**config.mk**
```make
export PLATFORM = ihp-sg13g2
export DESIGN_NAME = serial_adder_seq
export DESIGN_NICKNAME = d
export VERILOG_FILES = /design/src/rtl/serial_adder_seq.sv
export SDC_FILE = /design/constraint.sdc
export NUM_CORES = 1
export LEC_CHECK = 0
export BUFFER_PORTS_ARGS = -buffer_cell sg13g2_buf_2
export CAP_MARGIN = 20
export CORE_MARGIN = 25
export CORE_UTILIZATION = 40
export DETAILED_ROUTE_END_ITERATION = 16
export SLEW_MARGIN = 20
export SYNTH_ARGS = -nofsm -noshare
export SYNTH_HDL_FRONTEND = slang
export SYNTH_SLANG_ARGS = --single-unit
```
**constraint.sdc**
```tcl
create_clock -name clk -period 0.8 [get_ports clk]
set_input_delay 0 -clock clk [delete_from_list [all_inputs] [get_ports clk]]
set_output_delay 0 -clock clk [all_outputs]
set_load 0.05 [all_outputs]
```
**src/rtl/serial_adder_seq.sv**
```systemverilog
// Bit-serial addition sequencer.
// Time-shares one external single-bit full adder to add two WIDTH-bit
// operands, one bit position per cycle, LSB first. The final sum and carry
// are captured into holding registers when the last bit is added, so the
// visible result changes only at a done pulse (or at reset).
module serial_adder_seq #(
  parameter int WIDTH = 8
) (
  input  logic             clk,
  input  logic             rst_n,
  input  logic             start,
  input  logic [WIDTH-1:0] a,
  input  logic [WIDTH-1:0] b,
  input  logic             cin,
  output logic             ready,
  output logic             busy,
  output logic             done,
  output logic [WIDTH-1:0] sum,
  output logic             cout,
  output logic             fa_x,
  output logic             fa_y,
  output logic             fa_cin,
  input  logic             fa_s,
  input  logic             fa_cout
);

  localparam int CW = $clog2(WIDTH) + 1;

  typedef enum logic [1:0] {
    S_IDLE = 2'b00,
    S_RUN  = 2'b01,
    S_DONE = 2'b10
  } state_t;

  state_t           state_q,  state_d;
  logic [WIDTH-1:0] a_sh_q,   a_sh_d;
  logic [WIDTH-1:0] b_sh_q,   b_sh_d;
  logic [WIDTH-1:0] res_q,    res_d;
  logic             carry_q,  carry_d;
  logic [CW-1:0]    cnt_q,    cnt_d;
  logic [WIDTH-1:0] sum_q,    sum_d;
  logic             cout_q,   cout_d;

  // Next-state and datapath: load on accepted start, shift one bit per RUN cycle.
  always_comb begin
    state_d = state_q;
    a_sh_d  = a_sh_q;
    b_sh_d  = b_sh_q;
    res_d   = res_q;
    carry_d = carry_q;
    cnt_d   = cnt_q;
    sum_d   = sum_q;
    cout_d  = cout_q;
    case (state_q)
      S_IDLE, S_DONE: begin
        if (start) begin
          state_d = S_RUN;
          a_sh_d  = a;
          b_sh_d  = b;
          carry_d = cin;
          cnt_d   = {CW{1'b0}};
          res_d   = {WIDTH{1'b0}};
        end else begin
          state_d = S_IDLE;
        end
      end
      S_RUN: begin
        a_sh_d  = {1'b0, a_sh_q[WIDTH-1:1]};
        b_sh_d  = {1'b0, b_sh_q[WIDTH-1:1]};
        carry_d = fa_cout;
        res_d   = {fa_s, res_q[WIDTH-1:1]};
        cnt_d   = cnt_q + {{(CW-1){1'b0}}, 1'b1};
        if (cnt_q == CW'(WIDTH - 1)) begin
          // Last bit: publish the completed result for the DONE cycle.
          state_d = S_DONE;
          sum_d   = {fa_s, res_q[WIDTH-1:1]};
          cout_d  = fa_cout;
        end else begin
          state_d = S_RUN;
        end
      end
      default: begin
        state_d = S_IDLE;
      end
    endcase
  end

  // State and datapath registers; reset discards any operation in flight.
  always_ff @(posedge clk or negedge rst_n) begin
    if (!rst_n) begin
      state_q <= S_IDLE;
      a_sh_q  <= {WIDTH{1'b0}};
      b_sh_q  <= {WIDTH{1'b0}};
      res_q   <= {WIDTH{1'b0}};
      carry_q <= 1'b0;
      cnt_q   <= {CW{1'b0}};
      sum_q   <= {WIDTH{1'b0}};
      cout_q  <= 1'b0;
    end else begin
      state_q <= state_d;
      a_sh_q  <= a_sh_d;
      b_sh_q  <= b_sh_d;
      res_q   <= res_d;
      carry_q <= carry_d;
      cnt_q   <= cnt_d;
      sum_q   <= sum_d;
      cout_q  <= cout_d;
    end
  end

  // Status and full-adder drive decoded directly from registered state.
  always_comb begin
    ready  = (state_q == S_IDLE) || (state_q == S_DONE);
    busy   = (state_q == S_RUN);
    done   = (state_q == S_DONE);
    sum    = sum_q;
    cout   = cout_q;
    fa_x   = busy & a_sh_q[0];
    fa_y   = busy & b_sh_q[0];
    fa_cin = busy & carry_q;
  end

endmodule
```
==> results of run 1 <==
placed cells by master (no fill, tap or decap):
| cell type | count |
|---|---|
| buf_2 | 40 |
| mux2_1 | 38 |
| dfrbpq_1 | 36 |
| buf_1 | 27 |
| buf_8 | 14 |
| o21ai_1 | 12 |
| buf_4 | 11 |
| nand2_1 | 8 |
| inv_1 | 8 |
| nand3_1 | 5 |
| dlygate4sd3_1 | 4 |
| and2_1 | 3 |
| dfrbpq_2 | 3 |
| nand2b_2 | 2 |
| nor2b_2 | 2 |
| mux2_2 | 2 |
| a21oi_1 | 2 |
| buf_16 | 2 |
| inv_8 | 1 |
| nor3_2 | 1 |
| and2_2 | 1 |
| nand2_2 | 1 |
| or2_2 | 1 |
| a21o_1 | 1 |
| or3_1 | 1 |
| a21oi_2 | 1 |
tightest hold or removal path, stage by stage:
cell	delay [ns]
buf_2	0.05
mux2_1	0.09
mux2_1	0.08
state kept, by name, summed over array words and instances, names as in the netlist:
name,cells
cout,1
carry_q,1
b_sh_q,8
cnt_q,4
state_q,2
sum,8
a_sh_q,8
res_q,7
metrics by stage:
stage                     util (%)  setup WS, ns
after floorplan                  -       -0.0552
after global placement        48.6       -0.0551
after detailed placement      48.6       -0.0700
after CTS                     54.8        -0.124
after global routing          55.9        -0.164
final                         55.9        -0.129
timing repair:
item	CTS	global route
pin swaps	3	0
hold buffers	4	0
setup buffers	7	3
hold endpoints to repair	6	0
resized for setup	23	10
setup endpoints to repair	30	44
area by class of cell:
class | count | area (µm²)
multi-input combinational | 81 | 1130
inverter | 8 | 56.2
sequential | 39 | 1920
clock inverter | 1 | 5.44
fill | 419 | 3410
timing repair buffer | 83 | 1030
clock buffer | 15 | 174
metal layers:
layer / vias up / part of all wire, % / global-route usage [%]
Metal1: 676 / - / -
Metal2: 579 / 61 / 12.5
Metal3: 11 / 37 / 6.03
Metal4: 0 / 1.4 / 0
Metal5: - / 0 / 0
where the power goes:
group | switching (mW) | internal [mW]
sequential | 0.272 | 3.81
clock | 0.437 | 0.500
combinational | 1.58 | 1.96
path summary, 6_finish.rpt:
| kind | start | endpoint | slack (ns) | cells after the start |
|---|---|---|---|---|
| max | state_q[1] | cnt_q[2] | -0.13 | 6 |
| min | b[2] | b_sh_q[2] | 0.06 | 3 |
| max reg2reg | state_q[1] | cnt_q[2] | -0.13 | 6 |
| min reg2reg | res_q[1] | res_q[1] | 0.30 | 2 |
| max in group asynchronous | rst_n | carry_q | 0.49 | 2 |
| min in group asynchronous | rst_n | sum[0] | 0.11 | 2 |
cell families (layout without fill, tap and decap cells):
group	count (synthesis)	count (layout)	share of synthesized area [%]
multiplexers	40	40	22.8
AO/OA/AOI/OAI	16	16	4.66
AND/OR/NAND/NOR	25	25	7.16
flip-flops	39	39	59.8
buffers and inverters	15	107	5.51
==> flow_metrics.py, run 1 <==
metrics = {
    "run_status": {
        "outcome": "complete, but fails checks",
        "violations": "setup timing",
    },
    "synth": {
        "syn-cell-area_mm2": 0.00319,
        "synth.yosys.warnings": 1,
        "number_of_standard_cells_after_synthesis": 135,
        "netlist-cell-type-count": 19,
        "synth_nets": 157,
        "yosys_register_bits": 39,
        "mapped_avg_cell_area_um2": 23.7,
        "postSynth.topFlopCell": "dfrbpq_1",
        "count_leader_synth": "dfrbpq_1",
        "netlist_top_cells_count": "dfrbpq_1, mux2_1, o21ai_1, nand2_1, inv_1",
        "synth.largest_area_cell": "dfrbpq_1",
        "netlist_top_cells_area": "dfrbpq_1, mux2_1, o21ai_1",
        "synth-seq-area-share_pct": 59.8,
        "synth_largest_type_area_fraction_pct": 59.8,
    },
    "route": {
        "first_iter_violations": 76,
        "drt-total-wl_um": 6090,
        "wl_metal2_um": 3730,
        "detail_route_antenna_nets": 0,
        "wl_metal4_um": 88,
        "drt-vias-per-instance": 5.58,
        "post-route-drc-count": 0,
        "drt_pre_antenna_iters": 4,
        "vias": 1266,
        "route.detailed.wl_per_inst_um": 26.8,
        "route.metal3.wl_um": 2270,
    },
    "finish": {
        "area_delta_synth_final_pct": 35.1,
        "stdcell_area_mm2": 0.00431,
        "num-nets-final": 244,
        "instances_no_fill": 227,
        "layout-drive-gt1-share_pct": 36.1,
        "diodes": 0,
    },
    "clock_tree": {
        "htree_levels": 3,
        "cts-root-to-sink-buffers": 2,
        "worst_skew_pair.late_latency_ns": 0.22,
        "cts_buffers": 9,
        "tritoncts": "done",
        "clk_pin_slew_ns": 0.04,
        "clkSinkCount": 39,
        "cts_root_buffer": "buf_4",
    },
    "critical_path": {
        "worstPathArrival_ns": 1.03,
        "critPathMaxStageDelay_ns": 0.18,
        "worstPathBufferInverterCount": 3,
        "required_ns": 0.90,
        "crit_fanout": 5,
        "cp_slowest_cell": "dfrbpq_1",
        "path_class": "reg -> reg",
        "path_delay_family": "simple AND/OR/NAND/NOR gates",
        "critPathLaunchType": "flip-flop",
        "critical_path.cell_chain": "nand2b_2 > buf_8 > buf_2 > buf_1 > or3_1 > a21oi_2",
        "cp_capture_type": "flip-flop",
    },
    "floorplan": {
        "std_cell_rows": 23,
        "core_mm2": 0.00772,
        "die_height_um": 139,
        "dieArea_mm2": 0.0194,
        "tapCellCount": 0,
        "fp.dieW_um": 139,
        "io_pins": 37,
        "floorplan.initialDensity_pct": 41.4,
    },
    "placement": {
        "dp.final_hpwl_um": 4540,
        "buffer_ports.inserted": 36,
        "detailed_place.area_mm2": 0.00375,
        "dp_cells": 197,
        "place_congestion": 0.485,
    },
    "sta": {
        "timing.fmax_mhz": 1080,
        "max_fanout_violation_count": 0,
        "timing.hold.ws_ns": 0.0576,
        "transition_time_of_the_tightest_slew_check_pin_ns": 0.223,
        "finalClockSkew_ns": 0.00563,
        "fin_ws_ns": -0.129,
        "fin_crit_ns": 0.929,
        "timing.max_slew.rel_slack_pct": 91.1,
        "setup_viol": 42,
        "rsz0062_at_grt": "yes",
        "setup-tns-final_ns": -3.50,
        "timing_hold_violations_final": 0,
        "drv_slew": 0,
        "fin_crit_sh_pct": 116,
    },
    "power": {
        "power_density_over_cell_area_mw_per_mm2": 1990,
        "ir_worst_vdd_uv": 11400,
        "power.static_leakage_nw": 245,
        "total_power_mw": 8.57,
    },
    "run": {
        "count_of_maximum_capacitance_violations": 0,
    },
    "global_routing": {
        "number_of_global_route_vias_before_repair": 1415,
        "globalRoute.totalOverflow": 0,
        "track_usage_pct": 4.45,
        "grt_start_max_net_pins": 9,
        "grt_first_pass_wirelength_um": 9440,
        "grt_antenna_before_repair": 0,
    },
    "hold_path": {
        "hold_path_class": "in -> reg",
    },
}
No activity file was read; power rests on OpenSTA's default activity.
==> run 2, diff against run 1 <==
--- a/config.mk
+++ b/config.mk
@@ -10,6 +10,7 @@
 export CORE_MARGIN = 25
 export CORE_UTILIZATION = 40
 export DETAILED_ROUTE_END_ITERATION = 16
+export REMOVE_ABC_BUFFERS = 1
 export SLEW_MARGIN = 20
 export SYNTH_ARGS = -nofsm -noshare
 export SYNTH_HDL_FRONTEND = slang
==> run 2 against run 1 <==
The flow still finishes with violations (setup timing). Combinational power up 10%. Clock power down 11%. Sequential power about the same. Critical path depth down 1. Design area up 1.6%. Sequential cell count unchanged. Cell count down 2.6%. Worst hold slack worse by 0.040 ns. Clock-buffer cell count down 6. Core utilization up 0.92 points. First-iteration DRC count down 59%. Fmax down 2.5%. Critical endpoint is now a_sh_q[0]. Highest routed layer unchanged.
==> flow_metrics.py, run 2 (synthesized netlist as in run 1, its figures left out) <==
metrics = {
    "finish": {
        "area_delta_synth_final_pct": 37.3,
        "fill_cells": 396,
        "layout-drive-gt1-share_pct": 35.3,
        "stdcell_area_mm2": 0.00438,
        "fin_util_pct": 56.8,
        "layout_common_cells": "mux2_1, dfrbpq_1, buf_2",
        "diodes": 0,
        "num-nets-final": 244,
    },
    "placement": {
        "buffer_ports.inserted": 36,
        "dp.final_hpwl_um": 4430,
        "place_congestion": 0.505,
        "detailed_place.area_mm2": 0.00367,
    },
    "sta": {
        "timing_hold_violations_final": 0,
        "rsz0062_at_grt": "yes",
        "drv_slew": 0,
        "setup_viol": 40,
        "fin_crit_ns": 0.953,
        "fin_crit_sh_pct": 119,
        "timing.fmax_mhz": 1050,
        "transition_time_of_the_tightest_slew_check_pin_ns": 0.240,
        "timing.max_slew.rel_slack_pct": 90.4,
        "finalClockSkew_ns": 0.00320,
        "fin_ws_ns": -0.153,
        "max_fanout_violation_count": 0,
    },
    "route": {
        "drt_pre_antenna_iters": 4,
        "route.detailed.wl_per_inst_um": 27.9,
        "drt-vias-per-instance": 5.69,
        "post-route-drc-count": 0,
        "detail_route_antenna_nets": 0,
        "vias": 1257,
        "first_iter_violations": 31,
        "drt-total-wl_um": 6170,
    },
    "run": {
        "count_of_maximum_capacitance_violations": 0,
    },
    "clock_tree": {
        "tritoncts": "done",
        "htree_levels": 3,
        "worst_skew_pair.late_latency_ns": 0.22,
        "cts_root_buffer": "buf_4",
        "clkSinkCount": 39,
        "cts_buffers": 9,
        "clk_pin_slew_ns": 0.04,
        "cts-root-to-sink-buffers": 2,
    },
    "global_routing": {
        "grt_first_pass_wirelength_um": 9330,
        "grt_antenna_before_repair": 0,
        "globalRoute.totalOverflow": 0,
        "grt_start_max_net_pins": 9,
        "track_usage_pct": 4.32,
        "number_of_global_route_vias_before_repair": 1430,
    },
    "power": {
        "ir_worst_vdd_uv": 14500,
        "power_density_over_cell_area_mw_per_mm2": 2010,
        "total_power_mw": 8.82,
        "power.static_leakage_nw": 249,
    },
    "hold_path": {
        "hold_path_class": "in -> async",
    },
    "floorplan": {
        "fp.dieW_um": 139,
        "die_height_um": 139,
        "tapCellCount": 0,
        "floorplan.initialDensity_pct": 41.4,
        "dieArea_mm2": 0.0194,
        "core_mm2": 0.00772,
        "io_pins": 37,
        "std_cell_rows": 23,
    },
    "run_status": {
        "outcome": "complete, but fails checks",
        "violations": "setup timing",
    },
    "critical_path": {
        "worstPathArrival_ns": 1.06,
        "cp_capture_type": "flip-flop",
        "critPathLaunchType": "flip-flop",
        "worst-r2r-cell-count": 5,
        "path_class": "reg -> reg",
        "required_ns": 0.90,
        "crit_fanout": 8,
    },
}
-- run 2: cell count changes in the layout (fill, tap and decap cells not counted), sizes merged --
| cell | delta |
|---|---|
| buf | -6 |
-- run 2: what timing repair did --
action	in CTS	in global routing
gates resized for setup	37	16
pin swaps	3	3
setup buffers	9	5
cloned	0	0
hold buffers	4	0
endpoints found under the hold margin	6	0
setup endpoints to repair	39	45
-- run 2: through the flow --
stage / setup slack, ns / TNS [ns] / instances / hold slack [ns]
after floorplan: -0.840 / -23.80 / 128 / 0.0956
after global placement: -0.0699 / -1.81 / 194 / 0.165
after detailed placement: -0.107 / -2.48 / 194 / 0.171
after CTS: -0.126 / -3.22 / 217 / 0.00940
after global routing: -0.196 / -6.44 / 221 / 0.00367
final: -0.153 / -4.54 / 221 / 0.0173
-- run 2: path summary, 6_finish.rpt --
path | start | slack (ns) | end
worst max-delay path | state_q[0] | -0.15 | a_sh_q[0]
worst min-delay path | rst_n | 0.02 | b_sh_q[7]
min in group clk | b[4] | 0.06 | b_sh_q[4]
worst min register to register | res_q[7] | 0.31 | res_q[6]
worst max register to register | state_q[0] | -0.15 | a_sh_q[0]
max in group asynchronous | rst_n | 0.47 | b_sh_q[5]
-- run 2: metal layers --
layer | GRT usage (%) | routed length [µm] | vias to the layer above
Metal4 | 0 | 39 | 0
Metal2 | 10.9 | 3530 | 577
Metal1 | - | - | 672
Metal3 | 6.84 | 2600 | 8
Metal5 | 0 | 0 | -
-- run 2: critical path: stages, from the launching register on --
cell and delay, ns:
dfrbpq_2 0.19, buf_1 0.09, nand2b_2 0.18, buf_8 0.13, mux2_1 0.13, mux2_1 0.12
-- run 2: layout make-up --
class	instances	area, µm²	area share, %
inverter	8	56.2	1.28
multi-input combinational	81	1120	25.6
clock inverter	1	5.44	0.124
sequential	39	1910	43.6
timing repair buffer	83	1160	26.4
clock buffer	9	131	2.98
-- run 2: report_power, final --
part | internal, mW | switching, mW | total [mW]
logic | 2.26 | 1.65 | 3.91
clock network | 0.416 | 0.417 | 0.833
registers | 3.80 | 0.275 | 4.08
total | 6.47 | 2.35 | 8.82
==> run 3, diff against run 2 <==
==> constraint.sdc (replaced) <==
create_clock -name clk -period 1.15 [get_ports clk]
set_input_delay 0 -clock clk [delete_from_list [all_inputs] [get_ports clk]]
set_output_delay 0 -clock clk [all_outputs]
set_load 0.05 [all_outputs]
==> run 3 against run 2 <==
The run now ends clean. Combinational power shrank 54%. Via count shrank 5.4%. Sequential power shrank 30%. Design area shrank 13%. Sequential share of layout area grew 6.7 points. Critical path depth grew 1. Total power shrank 40%. Global-route usage shrank 0.11 points. Sequential cell count is the same. Largest cell class unchanged.
==> flow_metrics.py, run 3 (synthesized netlist as in run 1, its figures left out) <==
metrics = {
    "run_status": {
        "outcome": "finished, final reports clean",
    },
    "clock_tree": {
        "clk_pin_slew_ns": 0.04,
        "cts_root_buffer": "buf_4",
        "tritoncts": "done",
        "worst_skew_pair.late_latency_ns": 0.23,
        "clkSinkCount": 39,
        "cts_buffers": 9,
        "htree_levels": 3,
        "cts-root-to-sink-buffers": 2,
    },
    "critical_path": {
        "critical_path.cell_chain": "nand2b_1 > buf_4 > inv_2 > buf_2 > and2_1 > buf_4",
        "path_delay_family": "buffers and inverters",
        "critical_path.most_common_cell": "buf_4",
        "critical_r2r_launch": "state_q[0]",
        "worstPathBufferInverterCount": 4,
        "cp_capture_type": "output port",
        "worstPathArrival_ns": 1.07,
        "crit_fanout": 8,
        "critPathLaunchType": "flip-flop",
        "required_ns": 1.15,
        "cp_slowest_cell": "dfrbpq_1",
        "startpoint": "state_q[0]",
        "path_class": "reg -> out",
        "critPathMaxStageDelay_ns": 0.22,
    },
    "global_routing": {
        "grt_antenna_before_repair": 0,
        "grt_first_pass_wirelength_um": 8720,
        "globalRoute.totalOverflow": 0,
        "number_of_global_route_vias_before_repair": 1267,
        "grt_start_max_net_pins": 9,
        "track_usage_pct": 4.21,
    },
    "sta": {
        "rsz0062_at_grt": "no",
        "transition_time_of_the_tightest_slew_check_pin_ns": 0.229,
        "max_fanout_violation_count": 0,
        "timing.max_slew.rel_slack_pct": 90.9,
        "fin_crit_sh_pct": 92.9,
        "fin_crit_ns": 1.07,
        "timing.fmax_mhz": 936,
        "finalClockSkew_ns": 0.00483,
        "timing_hold_violations_final": 0,
        "setup_viol": 0,
        "setup-tns-final_ns": 0,
        "timing.hold.ws_ns": 0.0463,
        "fin_ws_ns": 0.0821,
        "drv_slew": 0,
    },
    "floorplan": {
        "dieArea_mm2": 0.0194,
        "die_height_um": 139,
        "std_cell_rows": 23,
        "core_mm2": 0.00772,
        "fp.dieW_um": 139,
        "floorplan.initialDensity_pct": 41.4,
        "io_pins": 37,
        "tapCellCount": 0,
    },
    "power": {
        "ir_worst_vdd_uv": 9530,
        "power_density_over_cell_area_mw_per_mm2": 1380,
        "total_power_mw": 5.25,
        "p_sw_mw": 1.45,
        "seq_power_share_pct": 54.3,
        "power.static_leakage_nw": 267,
        "power.clock.fraction_pct": 11.2,
        "p_int_mw": 3.80,
        "power.switching_fraction_pct": 27.6,
        "power_frac_comb_pct": 34.5,
    },
    "finish": {
        "area_delta_synth_final_pct": 19.0,
        "instances_no_fill": 197,
        "stdcell_area_mm2": 0.00380,
        "fin_util_pct": 49.2,
        "num-nets-final": 220,
        "layout_common_cells": "dfrbpq_1, mux2_1, buf_2",
        "fill_cells": 443,
        "mostFrequentLayoutCell": "dfrbpq_1",
        "diodes": 0,
        "layout-drive-gt1-share_pct": 28.9,
    },
    "route": {
        "drt-total-wl_um": 5780,
        "post-route-drc-count": 0,
        "vias": 1189,
        "route.detailed.wl_per_inst_um": 29.3,
        "drt_pre_antenna_iters": 4,
        "drt-vias-per-instance": 6.04,
        "detail_route_antenna_nets": 0,
        "first_iter_violations": 84,
    },
    "hold_path": {
        "hold_path_class": "in -> reg",
        "worstHoldStart": "b[2]",
    },
    "run": {
        "count_of_maximum_capacitance_violations": 0,
    },
    "placement": {
        "dp_worst_setup_slack_ns": 0.125,
        "buffer_ports.inserted": 36,
        "place_congestion": 0.498,
        "detailed_place.area_mm2": 0.00354,
        "dp_cells": 181,
        "dp.final_hpwl_um": 4380,
    },
}
[run 3: cell count changes in the layout (fill, tap and decap cells not counted), sizes merged]
cell         before  now
dlygate4sd3       4    5
buf              88   63
[run 3: final timing paths]
path / endpoint / slack [ns] / cells after the start
setup reg to reg: res_q[7] / 0.11 / 4
hold / removal: b_sh_q[2] / 0.05 / 3
setup / recovery: fa_x / 0.08 / 6
min in group asynchronous: res_q[3] / 0.35 / 2
hold reg to reg: res_q[1] / 0.31 / 2
max in group asynchronous: a_sh_q[7] / 0.43 / 4
[run 3: cell type report]
cell class / instances / area [µm²] / area share, %
Clock buffer: 9 / 131 / 3.44
Clock inverter: 1 / 5.44 / 0.143
Inverter: 8 / 45.4 / 1.19
Multi-Input combinational cell: 81 / 1110 / 29.1
Sequential cell: 39 / 1910 / 50.3
Timing Repair Buffer: 59 / 601 / 15.8
[run 3: worst reg2reg max path, stage by stage, from the launching register on]
cell,delay [ns]
dfrbpq_1,0.22
nand2b_2,0.12
buf_1,0.19
nand2_1,0.23
o21ai_1,0.14
[run 3: layer usage]
| metal | track usage [%] | vias to the layer above | wire, µm |
|---|---|---|---|
| Metal1 | - | 621 | - |
| Metal2 | 10.9 | 548 | 3210 |
| Metal3 | 6.42 | 20 | 2460 |
| Metal4 | 0 | 0 | 99 |
| Metal5 | 0 | - | 0 |
[run 3: what timing repair did]
item,CTS,global route
hold buffers,5,0
setup endpoints to repair,3,3
resized for setup,4,3
hold endpoints to repair,7,0
gates cloned,0,0
setup buffers,0,1
[run 3: power by group through the flow]
stage	combinational [mW]	sequential [mW]	clock, mW
after floorplan	1.05	3.05	0
after global placement	1.70	2.86	0
after detailed placement	1.74	2.88	0
after CTS	1.79	2.86	0.597
after global routing	1.95	2.90	0.652
final	1.81	2.85	0.588
